<file path="src/rtl/encode_imm_inst.sv">
// Purpose: RV32I OP-IMM encoder. Builds {imm12, rs1, funct3, rd, 7'b0010011}
//          from (alu_control, rs1, rd, imm), tags each word with a sequential
//          byte address and queues it in a 2-entry output FIFO.
// Latency: 1 cycle from the accepting edge to the FIFO head when the FIFO is empty.
// Backpressure: in_ready = !restart && count < 2; a pop frees space only from the next cycle.
// Ports:   clk/rst (sync, active-high), restart (sync flush), in_* request
//          (valid/ready), out_* FIFO head (valid/ready), err_illegal pulse,
//          emit_count (saturating count of accepted legal requests).
// Option:  define ENC_SHAMT_CHECK_EN to reject shifts whose in_imm[11:5] != 0.

`ifndef ADDI
`define ADDI  5'h00
`define SLLI  5'h01
`define SLTI  5'h02
`define SLTIU 5'h03
`define XORI  5'h04
`define SRLI  5'h05
`define SRAI  5'h06
`define ORI   5'h07
`define ANDI  5'h08
`endif

module encode_imm_inst #(
    parameter int                 ADDR_W    = 32,
    parameter logic [ADDR_W-1:0]  BASE_ADDR = '0
) (
    input  logic              clk,
    input  logic              rst,
    input  logic              restart,
    input  logic              in_valid,
    output logic              in_ready,
    input  logic [4:0]        in_alu_control,
    input  logic [4:0]        in_rs1,
    input  logic [4:0]        in_rd,
    input  logic [11:0]       in_imm,
    output logic              out_valid,
    input  logic              out_ready,
    output logic [31:0]       out_instr,
    output logic [ADDR_W-1:0] out_addr,
    output logic              err_illegal,
    output logic [15:0]       emit_count
);

    localparam logic [6:0] OPCODE_OP_IMM = 7'b0010011;

    // State
    logic [31:0]       instr_mem_q [2];
    logic [31:0]       instr_mem_d [2];
    logic [ADDR_W-1:0] addr_mem_q  [2];
    logic [ADDR_W-1:0] addr_mem_d  [2];
    logic              wr_ptr_q, wr_ptr_d;
    logic              rd_ptr_q, rd_ptr_d;
    logic [1:0]        count_q,  count_d;
    logic [ADDR_W-1:0] addr_q,   addr_d;
    logic [15:0]       emit_q,   emit_d;
    logic              err_q,    err_d;

    // Encoder
    logic        legal;
    logic [2:0]  funct3;
    logic [11:0] imm12;
    logic [31:0] instr_enc;

    always_comb begin
        legal  = 1'b1;
        funct3 = 3'd0;
        imm12  = in_imm;
        case (in_alu_control)
            `ADDI:  funct3 = 3'd0;
            `SLTI:  funct3 = 3'd2;
            `SLTIU: funct3 = 3'd3;
            `XORI:  funct3 = 3'd4;
            `ORI:   funct3 = 3'd6;
            `ANDI:  funct3 = 3'd7;
            `SLLI: begin
                funct3 = 3'd1;
                imm12  = {7'h00, in_imm[4:0]};
            end
            `SRLI: begin
                funct3 = 3'd5;
                imm12  = {7'h00, in_imm[4:0]};
            end
            `SRAI: begin
                funct3 = 3'd5;
                imm12  = {7'h20, in_imm[4:0]};
            end
            default: legal = 1'b0;
        endcase
`ifdef ENC_SHAMT_CHECK_EN
        if ((in_alu_control == `SLLI || in_alu_control == `SRLI ||
             in_alu_control == `SRAI) && (in_imm[11:5] != 7'h00)) begin
            legal = 1'b0;
        end
`endif
    end

    assign instr_enc = {imm12, in_rs1, funct3, in_rd, OPCODE_OP_IMM};

    // Handshakes; restart blocks both sides
    logic accept, push, pop;

    assign in_ready  = !restart && (count_q < 2'd2);
    assign out_valid = (count_q != 2'd0);
    assign accept    = in_valid && in_ready;
    assign push      = accept && legal;
    assign pop       = out_valid && out_ready && !restart;

    always_comb begin
        instr_mem_d = instr_mem_q;
        addr_mem_d  = addr_mem_q;
        wr_ptr_d    = wr_ptr_q;
        rd_ptr_d    = rd_ptr_q;
        count_d     = count_q;
        addr_d      = addr_q;
        emit_d      = emit_q;
        err_d       = accept && !legal;
        if (restart) begin
            wr_ptr_d = 1'b0;
            rd_ptr_d = 1'b0;
            count_d  = 2'd0;
            addr_d   = BASE_ADDR;
            emit_d   = 16'd0;
        end else begin
            if (push) begin
                instr_mem_d[wr_ptr_q] = instr_enc;
                addr_mem_d[wr_ptr_q]  = addr_q;
                wr_ptr_d              = !wr_ptr_q;
                // Natural modulo wrap: the top address rolls over to 0, not BASE_ADDR
                addr_d                = addr_q + ADDR_W'(4);
                if (emit_q != 16'hFFFF) begin
                    emit_d = emit_q + 16'd1;
                end
            end
            if (pop) begin
                rd_ptr_d = !rd_ptr_q;
            end
            case ({push, pop})
                2'b10:   count_d = count_q + 2'd1;
                2'b01:   count_d = count_q - 2'd1;
                default: count_d = count_q;
            endcase
        end
    end

    always_ff @(posedge clk) begin
        if (rst) begin
            instr_mem_q[0] <= '0;
            instr_mem_q[1] <= '0;
            addr_mem_q[0]  <= '0;
            addr_mem_q[1]  <= '0;
            wr_ptr_q       <= 1'b0;
            rd_ptr_q       <= 1'b0;
            count_q        <= 2'd0;
            addr_q         <= BASE_ADDR;
            emit_q         <= 16'd0;
            err_q          <= 1'b0;
        end else begin
            instr_mem_q <= instr_mem_d;
            addr_mem_q  <= addr_mem_d;
            wr_ptr_q    <= wr_ptr_d;
            rd_ptr_q    <= rd_ptr_d;
            count_q     <= count_d;
            addr_q      <= addr_d;
            emit_q      <= emit_d;
            err_q       <= err_d;
        end
    end

    // Empty FIFO presents zeros rather than stale entries
    assign out_instr   = out_valid ? instr_mem_q[rd_ptr_q] : 32'd0;
    assign out_addr    = out_valid ? addr_mem_q[rd_ptr_q]  : '0;
    assign err_illegal = err_q;
    assign emit_count  = emit_q;

endmodule

</file>
<file path="config.mk">
export PLATFORM = ihp-sg13g2
export DESIGN_NAME = encode_imm_inst
export DESIGN_NICKNAME = d
export VERILOG_FILES = /design/src/rtl/encode_imm_inst.sv
export SDC_FILE = /design/constraint.sdc
export NUM_CORES = 1
export LEC_CHECK = 0
export ABC_AREA = 0
export ABC_CLOCK_PERIOD_IN_PS = 1500
export BUFFER_PORTS_ARGS = -buffer_cell sg13g2_buf_4
export CAP_MARGIN = 20
export CORE_MARGIN = 22
export CORE_UTILIZATION = 35
export CTS_CLUSTER_SIZE = 8
export DETAILED_ROUTE_END_ITERATION = 10
export PLACE_DENSITY_LB_ADDON = 0.3
export REMOVE_ABC_BUFFERS = 1
export SLEW_MARGIN = 20
export SYNTH_ARGS = -nofsm -noshare
export SYNTH_HDL_FRONTEND = slang
export SYNTH_SLANG_ARGS = --single-unit
</file>
<file path="constraint.sdc">
create_clock -name clk -period 1.5 [get_ports clk]
set_clock_uncertainty 0.05 [all_clocks]
set_input_delay 0 -clock clk [delete_from_list [all_inputs] [get_ports clk]]
set_output_delay 0 -clock clk [all_outputs]
set_load 0.1 [all_outputs]
</file>
# Yosys cells after proc, flatten, opt, wreduce, memory -nomap -nowiden
# Cells that the tools add are included.
# word_totals
input_bits,32
wordCells,68
out_inout_bits,83
ff_bits,181
# classes
n_eq_ne,11
n_lt_le_gt_ge,4
bitwise,3
add_sub_neg,4
n_reduce_logical,20
n_mux,16
# op_table
operator,n
2-to-1 mux 32 bit,9
bitwise mux 64 bit,2
adder 32 x 3 -> 32 bit (second input constant),1
demux 32 bit (select 1 bit),1
one-hot mux 12 bit (2 select lines),1
one-hot mux 3 bit (7 select lines),1
equality test 5 x 3 -> 1 bit (second input constant),4
adder 16 x 1 -> 16 bit (second input constant),1
inequality test 16 bit (second input constant),1
equality test 5 x 2 -> 1 bit (second input constant),2
OR reduction 9 bit,1
logical AND 1 bit,7
OR reduction 2 bit,3
equality test 5 x 1 -> 1 bit (second input constant),1
equality test 5 x 4 -> 1 bit (second input constant),1
zero test 5 bit,1
>= comparator 2 bit (second input constant),2
zero test 1 bit,4
inverter 1 -> 2 bit,2
one-hot mux 2 bit (2 select lines),1
AND reduction 2 bit,2
nonzero test 2 bit,2
adder 2 x 1 -> 2 bit (second input constant),1
equality test 2 x 1 -> 1 bit (second input constant),1
other kinds (6),6

# Logic depth before layout (Yosys ltp)
# Gate-level depths: netlist (run 1).
# depth
depth_word,6
depth_mapped,9
mapped_depth_nobuf,5

# Least setup slack after synthesis (run 1)
# Ideal clock, no wire load.
# synth_timing
kind,flip-flop to flip-flop
from,"register emit_q[0], in the netlist emit_count[0]"
to,"register emit_q[10], in the netlist emit_count[10]"
stages_incl_launch_ff,8
period_less_slack_ns,1.656
setup_slack_ns,-0.156
n_path_buf,2
setup_time_ns,0.122
t_arrival_ns,1.484
t_required_ns,1.328
cell_sequence,dfrbpq_1 buf_1 and4_1 and4_1 nand4_1 buf_1 nor3_1 mux2_1
# synth_via
elab_chain_len,2
elab_cells_between_ends,3
cone_classes,add/sub: 1; eq/ne: 1; reduce/logical: 1
# synth_lines
element,line_no,source
from (decl),55,"logic [15:0] emit_q, emit_d;"
from (signal assigned),164,emit_q <= emit_d;
"parallel branches: the longest is 2 deep, another holds adder 16 x 1 -> 16 bit",-,
# Parallel ways; which one is timed is not known.
# A chain may end at the register's enable or synchronous reset.

# Worst setup path in the final report (run 1)
# layout_timing
from,register addr_q[4]
to,register addr_q[19]
# layout_via
elab_chain_len,1
# layout_lines
element,line_no,source
from (decl),54,"logic [ADDR_W-1:0] addr_q, addr_d;"
from (signal assigned),163,addr_q <= addr_d;
adder 32 x 3 -> 32 bit,129,addr_d = addr_q + ADDR_W'(4);
# Every way passes these cells.

==> results of run 1 <==
==> worst max-delay path by stage <==
stage / from / endpoint / slack (ns) / depth (start not counted)
2_1_floorplan: count_q[1] / instr_mem_q[57] / -1.72 / 5
3_3_place_gp: addr_q[12] / addr_q[19] / 0.05 / 7
3_5_place_dp: addr_q[8] / addr_q[19] / 0.03 / 7
4_1_cts: count_q[1] / out_addr[30] / 0.001 / 6
5_1_grt: addr_q[5] / addr_q[19] / -0.02 / 7
6_report: addr_q[4] / addr_q[19] / 0.06 / 7
==> flip-flops by register name, indices dropped and copies added (netlist names) <==
| register | flops |
|---|---|
| wr_ptr_q | 1 |
| instr_mem_q | 52 |
| addr_q | 30 |
| rd_ptr_q | 1 |
| count_q | 2 |
| addr_mem_q | 60 |
| emit_count | 16 |
| err_illegal | 1 |
==> area by class of cell <==
cell class                 instances  area share, %
inverter                          21          0.554
sequential                       163           38.7
timing repair buffer             270           15.7
clock inverter                     3         0.0791
clock buffer                      49           7.29
tie                              169           5.94
multi-input combinational        736           31.7
==> worst reg2reg max path, stage by stage (launching register included) <==
cell and delay (ns):
dfrbpq_1 0.18, nand4_1 0.14, or4_1 0.24, or4_2 0.33, buf_4 0.13, buf_1 0.08, o21ai_1 0.08, a21oi_1 0.07
==> report_power, final <==
part	internal [mW]	total, mW	switching (mW)
logic	0.134	0.372	0.238
registers	5.91	5.92	0.00678
clock network	3.17	4.60	1.43
==> placed cells by master (no fill, tap or decap), types with 10 or more instances in the layout <==
master,instances
buf_16,16
xnor2_1,19
nand2b_1,62
inv_1,24
nor2_1,44
buf_8,45
o21ai_1,20
nor3_1,17
buf_2,21
nor4_1,10
a21oi_1,187
or3_1,14
nand4_1,10
dfrbpq_1,163
and2_1,11
dlygate4sd3_1,30
buf_4,108
nand3_1,28
nand2_1,265
buf_1,99
tiehi,163
==> routing by layer <==
metal / global-route usage, % / wire [um]
Metal2: 16.2 / 17400
Metal3: 10.5 / 13900
Metal4: 0.226 / 620
Metal5: 0 / 16
==> timing repair <==
action | CTS | global route
pin swaps | 1 | 3
setup endpoints to repair | 4 | 48
setup buffers | 0 | 3
resized for setup | 3 | 19
hold endpoints to repair | 68 | 0
hold buffers | 30 | 0
==> logic make-up (layout without fill, tap and decap cells) <==
kind of cell,count (synthesis),in the layout,synth area share (%)
other,2,169,0.0922
DFF,163,163,50.7
and+or+nand+nor,493,493,26.1
xor gates and xnor gates,21,21,1.94
buffers and inverters,128,343,7.86
AOI/OAI and AO/OA,217,217,12.7
muxes,5,5,0.576
==> impl_metrics.yaml, run 1 <==
final_layout:
  fin_area_sq_um: 20600
  regArea_sq_um: 7990
  fin_util_pct: 46.9
  instances_no_fill: 1411
  diodes: 0
  drive_gt1_share_pct: 14.3
  fin_nets: 1442
  fillers: 2681
  multi_input_area_sq_um: 6540
  area_growth_pct: 31.1
sta:
  period_share_pct: 96.1
  worst_slack_ns: 0.0587
  hold_ws_ns: 0.0145
  fin_setup_tns_ns: 0
  worstMarginPinSlew_ns: 0.278
  setup_violations: 0
  period_minus_slack_ns: 1.44
  drv_fanout: 1
  fmax_ghz: 0.694
  hold_viol: 0
  slew-limit-headroom_pct: 88.9
  drv_slew: 0
  rsz0062_at_grt: "true"
global_route:
  first_global_vias: 7912
  grt_max_degree: 17
  grt_util_all_layers_pct: 6.56
  antenna_found_initial: 0
  globalRouteOverflowTotal: 0
  grt_pass1_wl_um: 51100
routing:
  vias_per_cell: 5.32
  ant_nets: 0
  routedWlPerCell_um: 22.7
  first_iter_violations: 258
  route.detailed.drc: 0
  firstDrtPassIters: 4
  drt-total-wl_um: 32000
  route.vias.total: 7503
critical_path:
  worstPathRequired_ns: 1.69
  r2r_slack_ns: 0.06
  path_delay_family: "simple AND/OR/NAND/NOR gates"
  crit_type: "flip-flop to flip-flop"
  start_kind: "flip-flop"
  cp.arrival_ns: 1.64
  crit_path_cell_trace: "nand4_1 -> or4_1 -> or4_2 -> buf_4 -> buf_1 -> o21ai_1 -> a21oi_1"
  crit_buf_inv: 2
  setup.worst_path.end_class: "flip-flop"
  crit_fanout: 8
  crit_slowest_cell: "or4_2"
  cpPeakStageDelay_ns: 0.33
  rr_startpoint: "addr_q[4]"
  r2r_cells: 7
  worstReg2RegEnd: "addr_q[19]"
synth:
  yosysWarnings: 1
  synthTopCellsByCount: "nand2_1 (265), a21oi_1 (189), dfrbpq_1 (163)"
  ys_ff_latch: 163
  synth-seq-area-share_pct: 50.7
  yosysTopAreaCell: "dfrbpq_1"
  synthCells: 1029
  synth_ff_type: "dfrbpq_1"
  syn-cell-area_sq_um: 15700
  synth.distinct_cells: 36
  synth_area_per_cell_sq_um: 15.3
  synth_area_leaders: "dfrbpq_1 (51%), nand2_1 (12%), a21oi_1 (11%)"
  synthDominantCellAreaShare_pct: 50.7
  yosys.cell_count.top_type: "nand2_1"
clock_network:
  cts_buffer_depth: 3
  h-tree-depth: 5
  clkTransAtPathRegs_ns: 0.03
  clkLatencyLatePin_ns: 0.37
  cts_root_buffer: "buf_8"
  clock_sinks: 163
  tritoncts: "done"
  cts_buffers: 49
power:
  p_leak_nw: 1560
  power_density_nw_per_um2: 528
  ir_worst_vdd_uv: 15100
  fin_total_pwr_mw: 10.9
placed_design:
  pre_cts_ws_ns: 0.0333
  dpl-instance-area_sq_um: 18500
  dp_hpwl_um: 24600
  port_buffers: 108
  gp_congestion: 0.510
  dp_cells: 1326
outcome:
  outcome: "finished with violations"
  violations: "max-fanout violations"
min_path:
  min_path_type: "input pin to flip-flop"
  hp-start: "in_alu_control[1]"
  whs_path_depth: 6
  min_delay_worst_endpoint: "instr_mem_q[45]"
die:
  die-area_sq_um: 65600
  tapCellCount: 0
  io_pins: 115
  die_w_um: 256
  die_h_um: 256
  row_count: 55
  core_area_sq_um: 44000
  initial_utilization_pct: 35.8
job:
  maxCapViolCount: 0
Power figures use the tool's default switching activity.
==> run 2, diff against run 1 <==
==> constraint.sdc (replaced) <==
create_clock -name clk -period 1.5 [get_ports clk]
set_clock_uncertainty 0.05 [all_clocks]
set_input_delay 0.075 -clock clk [delete_from_list [all_inputs] [get_ports clk]]
set_output_delay 0.075 -clock clk [all_outputs]
set_load 0.1 [all_outputs]
==> run 2 against run 1 <==
The run still ends with max-fanout violations unresolved. Clock power barely moved. Critical path depth rose by 2. Utilization rose by 0.40 points. Non-clock buffer count rose by 10. Highest routed layer is now Metal4. Power rose by 0.32%. Flip-flop and latch count did not move. Maximum frequency fell by 2.4%. Register-to-register slack improved by 0.04 ns. Die area did not move. Global-route usage rose by 0.11 points.
==> impl_metrics.yaml, run 2 (same netlist as run 1, synthesis figures left out) <==
global_route:
  globalRouteOverflowTotal: 0
  first_global_vias: 7784
  grt_pass1_wl_um: 51400
  grt_util_all_layers_pct: 6.68
  grt_max_degree: 17
  antenna_found_initial: 0
die:
  row_count: 55
  die_w_um: 256
  core_area_sq_um: 44000
  die-area_sq_um: 65600
  io_pins: 115
  tapCellCount: 0
  die_h_um: 256
  initial_utilization_pct: 35.8
critical_path:
  cpPeakStageDelay_ns: 0.38
  crit_type: "input pin to flip-flop"
  worstPathRequired_ns: 1.70
  crit_start: "in_alu_control[2]"
  path_depth: 9
  setup.worst_path.end_class: "flip-flop"
  crit_path_cell_trace: "dlygate4sd3_1 -> buf_4 -> or3_1 -> a21o_1 -> buf_1 -> buf_2 -> nor4_1 -> xnor2_1 -> nor2_1"
  crit_slowest_cell: "dlygate4sd3_1"
  start_kind: "input pin"
  r2r_slack_ns: 0.10
  cp.arrival_ns: 1.68
  crit_fanout: 8
  r2r_cells: 7
  worstReg2RegEnd: "addr_q[28]"
  rr_startpoint: "addr_q[12]"
  path_delay_family: "buffers and inverters"
  crit_buf_inv: 4
routing:
  wl_metal3_um: 14200
  drt-total-wl_um: 32700
  firstDrtPassIters: 4
  top_layer_used: "Metal4"
  ant_nets: 0
  wirelength_metal2_um: 18100
  route.detailed.drc: 0
  routedWlPerCell_um: 23.0
  vias_per_cell: 5.26
  route.vias.total: 7475
  first_iter_violations: 243
  wl_metal4_um: 440
power:
  p_seq_share_pct: 54.2
  p_sw_share_pct: 15.6
  combPwrFrac_pct: 3.5
  p_leak_nw: 1560
  clkPwrFrac_pct: 42.3
  power_density_nw_per_um2: 525
  switchingPower_mw: 1.70
  fin_total_pwr_mw: 10.9
  ir_worst_vdd_uv: 53200
  internal-power_mw: 9.22
sta:
  slew-limit-headroom_pct: 86.9
  fmax_ghz: 0.677
  drv_fanout: 1
  drv_slew: 0
  hold_viol: 0
  worst_slack_ns: 0.0225
  period_minus_slack_ns: 1.48
  period_share_pct: 98.5
  fin_setup_tns_ns: 0
  worstMarginPinSlew_ns: 0.328
  setup_violations: 0
outcome:
  violations: "max-fanout violations"
  outcome: "finished with violations"
final_layout:
  fin_util_pct: 47.3
  regMostFlops: "addr_mem_q"
  largest_reg_flops: 60
  layout_common_cells: "nand2_1 (264), a21oi_1 (185), dfrbpq_1 (163), tiehi (163), buf_4 (107)"
  drive_gt1_share_pct: 15.3
  top_regs: "addr_mem_q: 60 flops, instr_mem_q: 52 flops, addr_q: 30 flops"
  area_growth_pct: 32.2
  fin_nets: 1452
  layout.cells.most_common: "nand2_1"
  diodes: 0
  fillers: 2640
clock_network:
  clkTransAtPathRegs_ns: 0.03
  tritoncts: "done"
  h-tree-depth: 5
  clock_sinks: 163
  cts_buffer_depth: 3
  cts_buffers: 49
  cts_root_buffer: "buf_8"
  clkLatencyLatePin_ns: 0.37
placed_design:
  pre_cts_ws_ns: 0.0250
  gp_congestion: 0.510
  port_buffers: 108
  dp_hpwl_um: 25100
job:
  maxCapViolCount: 0
min_path:
  whs_path_depth: 5
  min_delay_worst_endpoint: "addr_q[3]"
  hp-start: "in_alu_control[3]"
  min_path_type: "input pin to flip-flop"
run 2: worst max-delay path by stage:
stage / to / slack, ns
3_5_place_dp: addr_q[28] / 0.03
4_1_cts: out_instr[22] / -0.003
6_report: addr_q[6] / 0.02
5_1_grt: addr_q[11] / -0.004
3_3_place_gp: addr_q[22] / 0.05
2_1_floorplan: instr_mem_q[57] / -1.72
run 2: layout make-up:
cell class	instances	area, sq um	share of cell area [%]
inverters	21	114	0.549
repair buffers	280	3410	16.4
flip-flops and latches	163	7990	38.4
clock inverters	3	16.3	0.0785
multi-input cells	736	6550	31.5
clock buffers	49	1500	7.23
tie cells	169	1230	5.89
run 2: timing repair:
action,in CTS,in global routing
pin swaps,3,5
hold buffers,30,0
resized for setup,7,38
endpoints found under the setup margin,14,71
hold endpoints to repair,61,0
setup buffers,0,1
run 2: metal layers:
layer,track usage [%],vias to the layer above
Metal5,0,-
Metal2,16.7,3292
Metal4,0.0266,0
Metal1,-,4118
Metal3,10.7,65
run 2: power by group through the flow:
stage	Sequential (mW)	Combinational, mW	Clock, mW
6_report	5.92	0.382	4.62
5_1_grt	5.92	0.423	4.91
4_1_cts	5.92	0.375	4.70
3_5_place_dp	5.97	0.323	0
3_3_place_gp	5.97	0.321	0
2_1_floorplan	5.97	0.153	0
run 2: through the flow:
stage / cells / cell area, sq um / hold slack (ns)
after detailed placement: 1338 / 18600 / 0.202
after global placement: 1338 / 18600 / 0.201
after global routing: 1421 / 20800 / 0.0938
after CTS: 1420 / 20600 / 0.0622
final: 1421 / 20800 / 0.0928
after floorplan: 1089 / 15800 / 0.0777
run 2: worst reg2reg max path, stage by stage, from the launching register on:
cell      delay, ns
dfrbpq_1       0.18
nand4_1        0.18
or4_1          0.22
or4_1          0.19
buf_4          0.11
buf_4          0.09
or3_1          0.17
a21oi_2        0.08
==> run 3, diff against run 2 <==
CELL_PAD_IN_SITES_DETAIL_PLACEMENT = 1   (was unset)
CELL_PAD_IN_SITES_GLOBAL_PLACEMENT = 1   (was unset)
==> run 3 against run 2 <==
The flow still finishes with violations (max-fanout violations). Non-clock buffer count up 6. Utilization grew 0.40 points. Maximum frequency is 3.3% higher. Global-route usage rose by 0.54 points. Clock power hardly changed. Setup slack improved by 0.048 ns. Clock-buffer cell count is the same.
==> impl_metrics.yaml, run 3 (same netlist as run 1, synthesis figures left out) <==
outcome:
  outcome: "finished with violations"
  violations: "max-fanout violations"
final_layout:
  regMostFlops: "addr_mem_q"
  fin_nets: 1458
  fillers: 3025
  instances_no_fill: 1427
  area_growth_pct: 33.3
  diodes: 0
  drive_gt1_share_pct: 15.6
  layout_common_cells: "nand2_1 (264), a21oi_1 (183), tiehi (163)"
  top_regs: "addr_mem_q: 60 flops, instr_mem_q: 52 flops, addr_q: 30 flops"
  layout.cells.most_common: "nand2_1"
  largest_reg_flops: 60
clock_network:
  tritoncts: "done"
  clkTransAtPathRegs_ns: 0.03
  cts_buffer_depth: 3
  h-tree-depth: 5
  cts_buffers: 49
  clock_sinks: 163
  clkLatencyLatePin_ns: 0.38
  cts_root_buffer: "buf_8"
placed_design:
  dp_hpwl_um: 27000
  pre_cts_ws_ns: -0.0196
  gp_congestion: 0.516
  port_buffers: 108
  dp_cells: 1331
sta:
  hold_viol: 0
  drv_fanout: 1
  rsz0062_at_grt: "true"
  worst_slack_ns: 0.0701
  period_share_pct: 95.3
  setup_violations: 0
  drv_slew: 0
  worstMarginPinSlew_ns: 0.306
  period_minus_slack_ns: 1.43
  fmax_ghz: 0.699
  slew-limit-headroom_pct: 87.8
global_route:
  grt_pass1_wl_um: 55500
  globalRouteOverflowTotal: 0
  grt_max_degree: 17
  grt_util_all_layers_pct: 7.21
  first_global_vias: 8257
  antenna_found_initial: 0
die:
  io_pins: 115
  tapCellCount: 0
  die-area_sq_um: 65600
  row_count: 55
  core_area_sq_um: 44000
  die_w_um: 256
  initial_utilization_pct: 35.8
  die_h_um: 256
critical_path:
  cpPeakStageDelay_ns: 0.38
  crit_fanout: 8
  crit_type: "input pin to flip-flop"
  setup.worst_path.end_class: "flip-flop"
  crit_path_cell_trace: "dlygate4sd3_1 -> buf_4 -> or3_1 -> a21o_1 -> or4_2 -> buf_8 -> nor4_2 -> mux2_1"
  start_kind: "input pin"
  crit_slowest_cell: "dlygate4sd3_1"
  worstPathRequired_ns: 1.70
  r2r_slack_ns: 0.08
  cp.arrival_ns: 1.63
routing:
  firstDrtPassIters: 4
  drt-total-wl_um: 35100
  route.vias.total: 7545
  routedWlPerCell_um: 24.6
  route.detailed.drc: 0
  vias_per_cell: 5.29
  first_iter_violations: 247
  ant_nets: 0
power:
  internal-power_mw: 9.22
  p_seq_share_pct: 54.2
  p_leak_nw: 1440
  p_sw_share_pct: 15.6
  combPwrFrac_pct: 3.5
  power_density_nw_per_um2: 521
  switchingPower_mw: 1.71
  ir_worst_vdd_uv: 12600
  clkPwrFrac_pct: 42.3
min_path:
  min_path_type: "input pin to flip-flop"
job:
  maxCapViolCount: 0
-- run 3: cell types whose count changed in the layout (fill, tap and decap cells not counted), sizes merged --
cell / delta
dlygate4sd3: +1
buf: +5
-- run 3: path summary, 6_finish.rpt --
check,startpoint,to,cells after the start
max,in_alu_control[2],addr_q[27],8
min,in_alu_control[3],emit_count[3],5
max reg2reg,addr_q[6],addr_q[27],6
min reg2reg,instr_mem_q[36],instr_mem_q[36],2
-- run 3: area by class of cell --
class                   count  area [sq um]  share of cell area, %
flip-flops and latches    163          7990                   38.1
multi-input cells         736          6560                   31.3
repair buffers            286          3570                   17.0
clock buffers              49          1500                   7.17
tie cells                 169          1230                   5.85
inverters                  21           114                  0.545
clock inverters             3          16.3                 0.0778
-- run 3: power groups by stage --
stage / Sequential [mW] / Combinational [mW] / Clock [mW]
6_report: 5.92 / 0.386 / 4.62
5_1_grt: 5.92 / 0.430 / 4.90
4_1_cts: 5.92 / 0.375 / 4.70
3_5_place_dp: 5.97 / 0.324 / 0
3_3_place_gp: 5.97 / 0.318 / 0
2_1_floorplan: 5.97 / 0.153 / 0
-- run 3: timing repair --
action / 4_1_cts / 5_1_grt
endpoints found under the setup margin: 55 / 97
setup buffers: 1 / 12
gates resized for setup: 11 / 27
pin swaps: 1 / 7
endpoints found under the hold margin: 64 / 1
hold buffers: 30 / 1
-- run 3: per-layer routing --
layer | global-route usage, % | vias to the layer above | wire length [um]
Metal1 | - | 4141 | -
Metal2 | 18.2 | 3367 | 19700
Metal3 | 11.4 | 37 | 15300
Metal4 | 0 | 0 | 184
Metal5 | 0 | - | 0
-- run 3: critical path, delay by kind of cell --
kind                   cells  cell delay, ns
buffers and inverters      3            0.59
muxes                      1            0.19
and+or+nand+nor            3            0.59
AOI/OAI and AO/OA          1            0.18
-- run 3: through the flow --
stage / cell area [sq um] / hold slack (ns) / total power [mW] / util (%) / TNS, ns
after floorplan: 15800 / 0.0777 / 6.13 / - / -185.47
after global placement: 18600 / 0.197 / 6.29 / 42.2 / 0
after detailed placement: 18600 / 0.204 / 6.29 / 42.2 / -0.0679
after CTS: 20700 / 0.0117 / 11.0 / 47.0 / 0
after global routing: 21000 / 0.00607 / 11.2 / 47.7 / -0.0673
final: 21000 / 0.0361 / 10.9 / 47.7 / 0
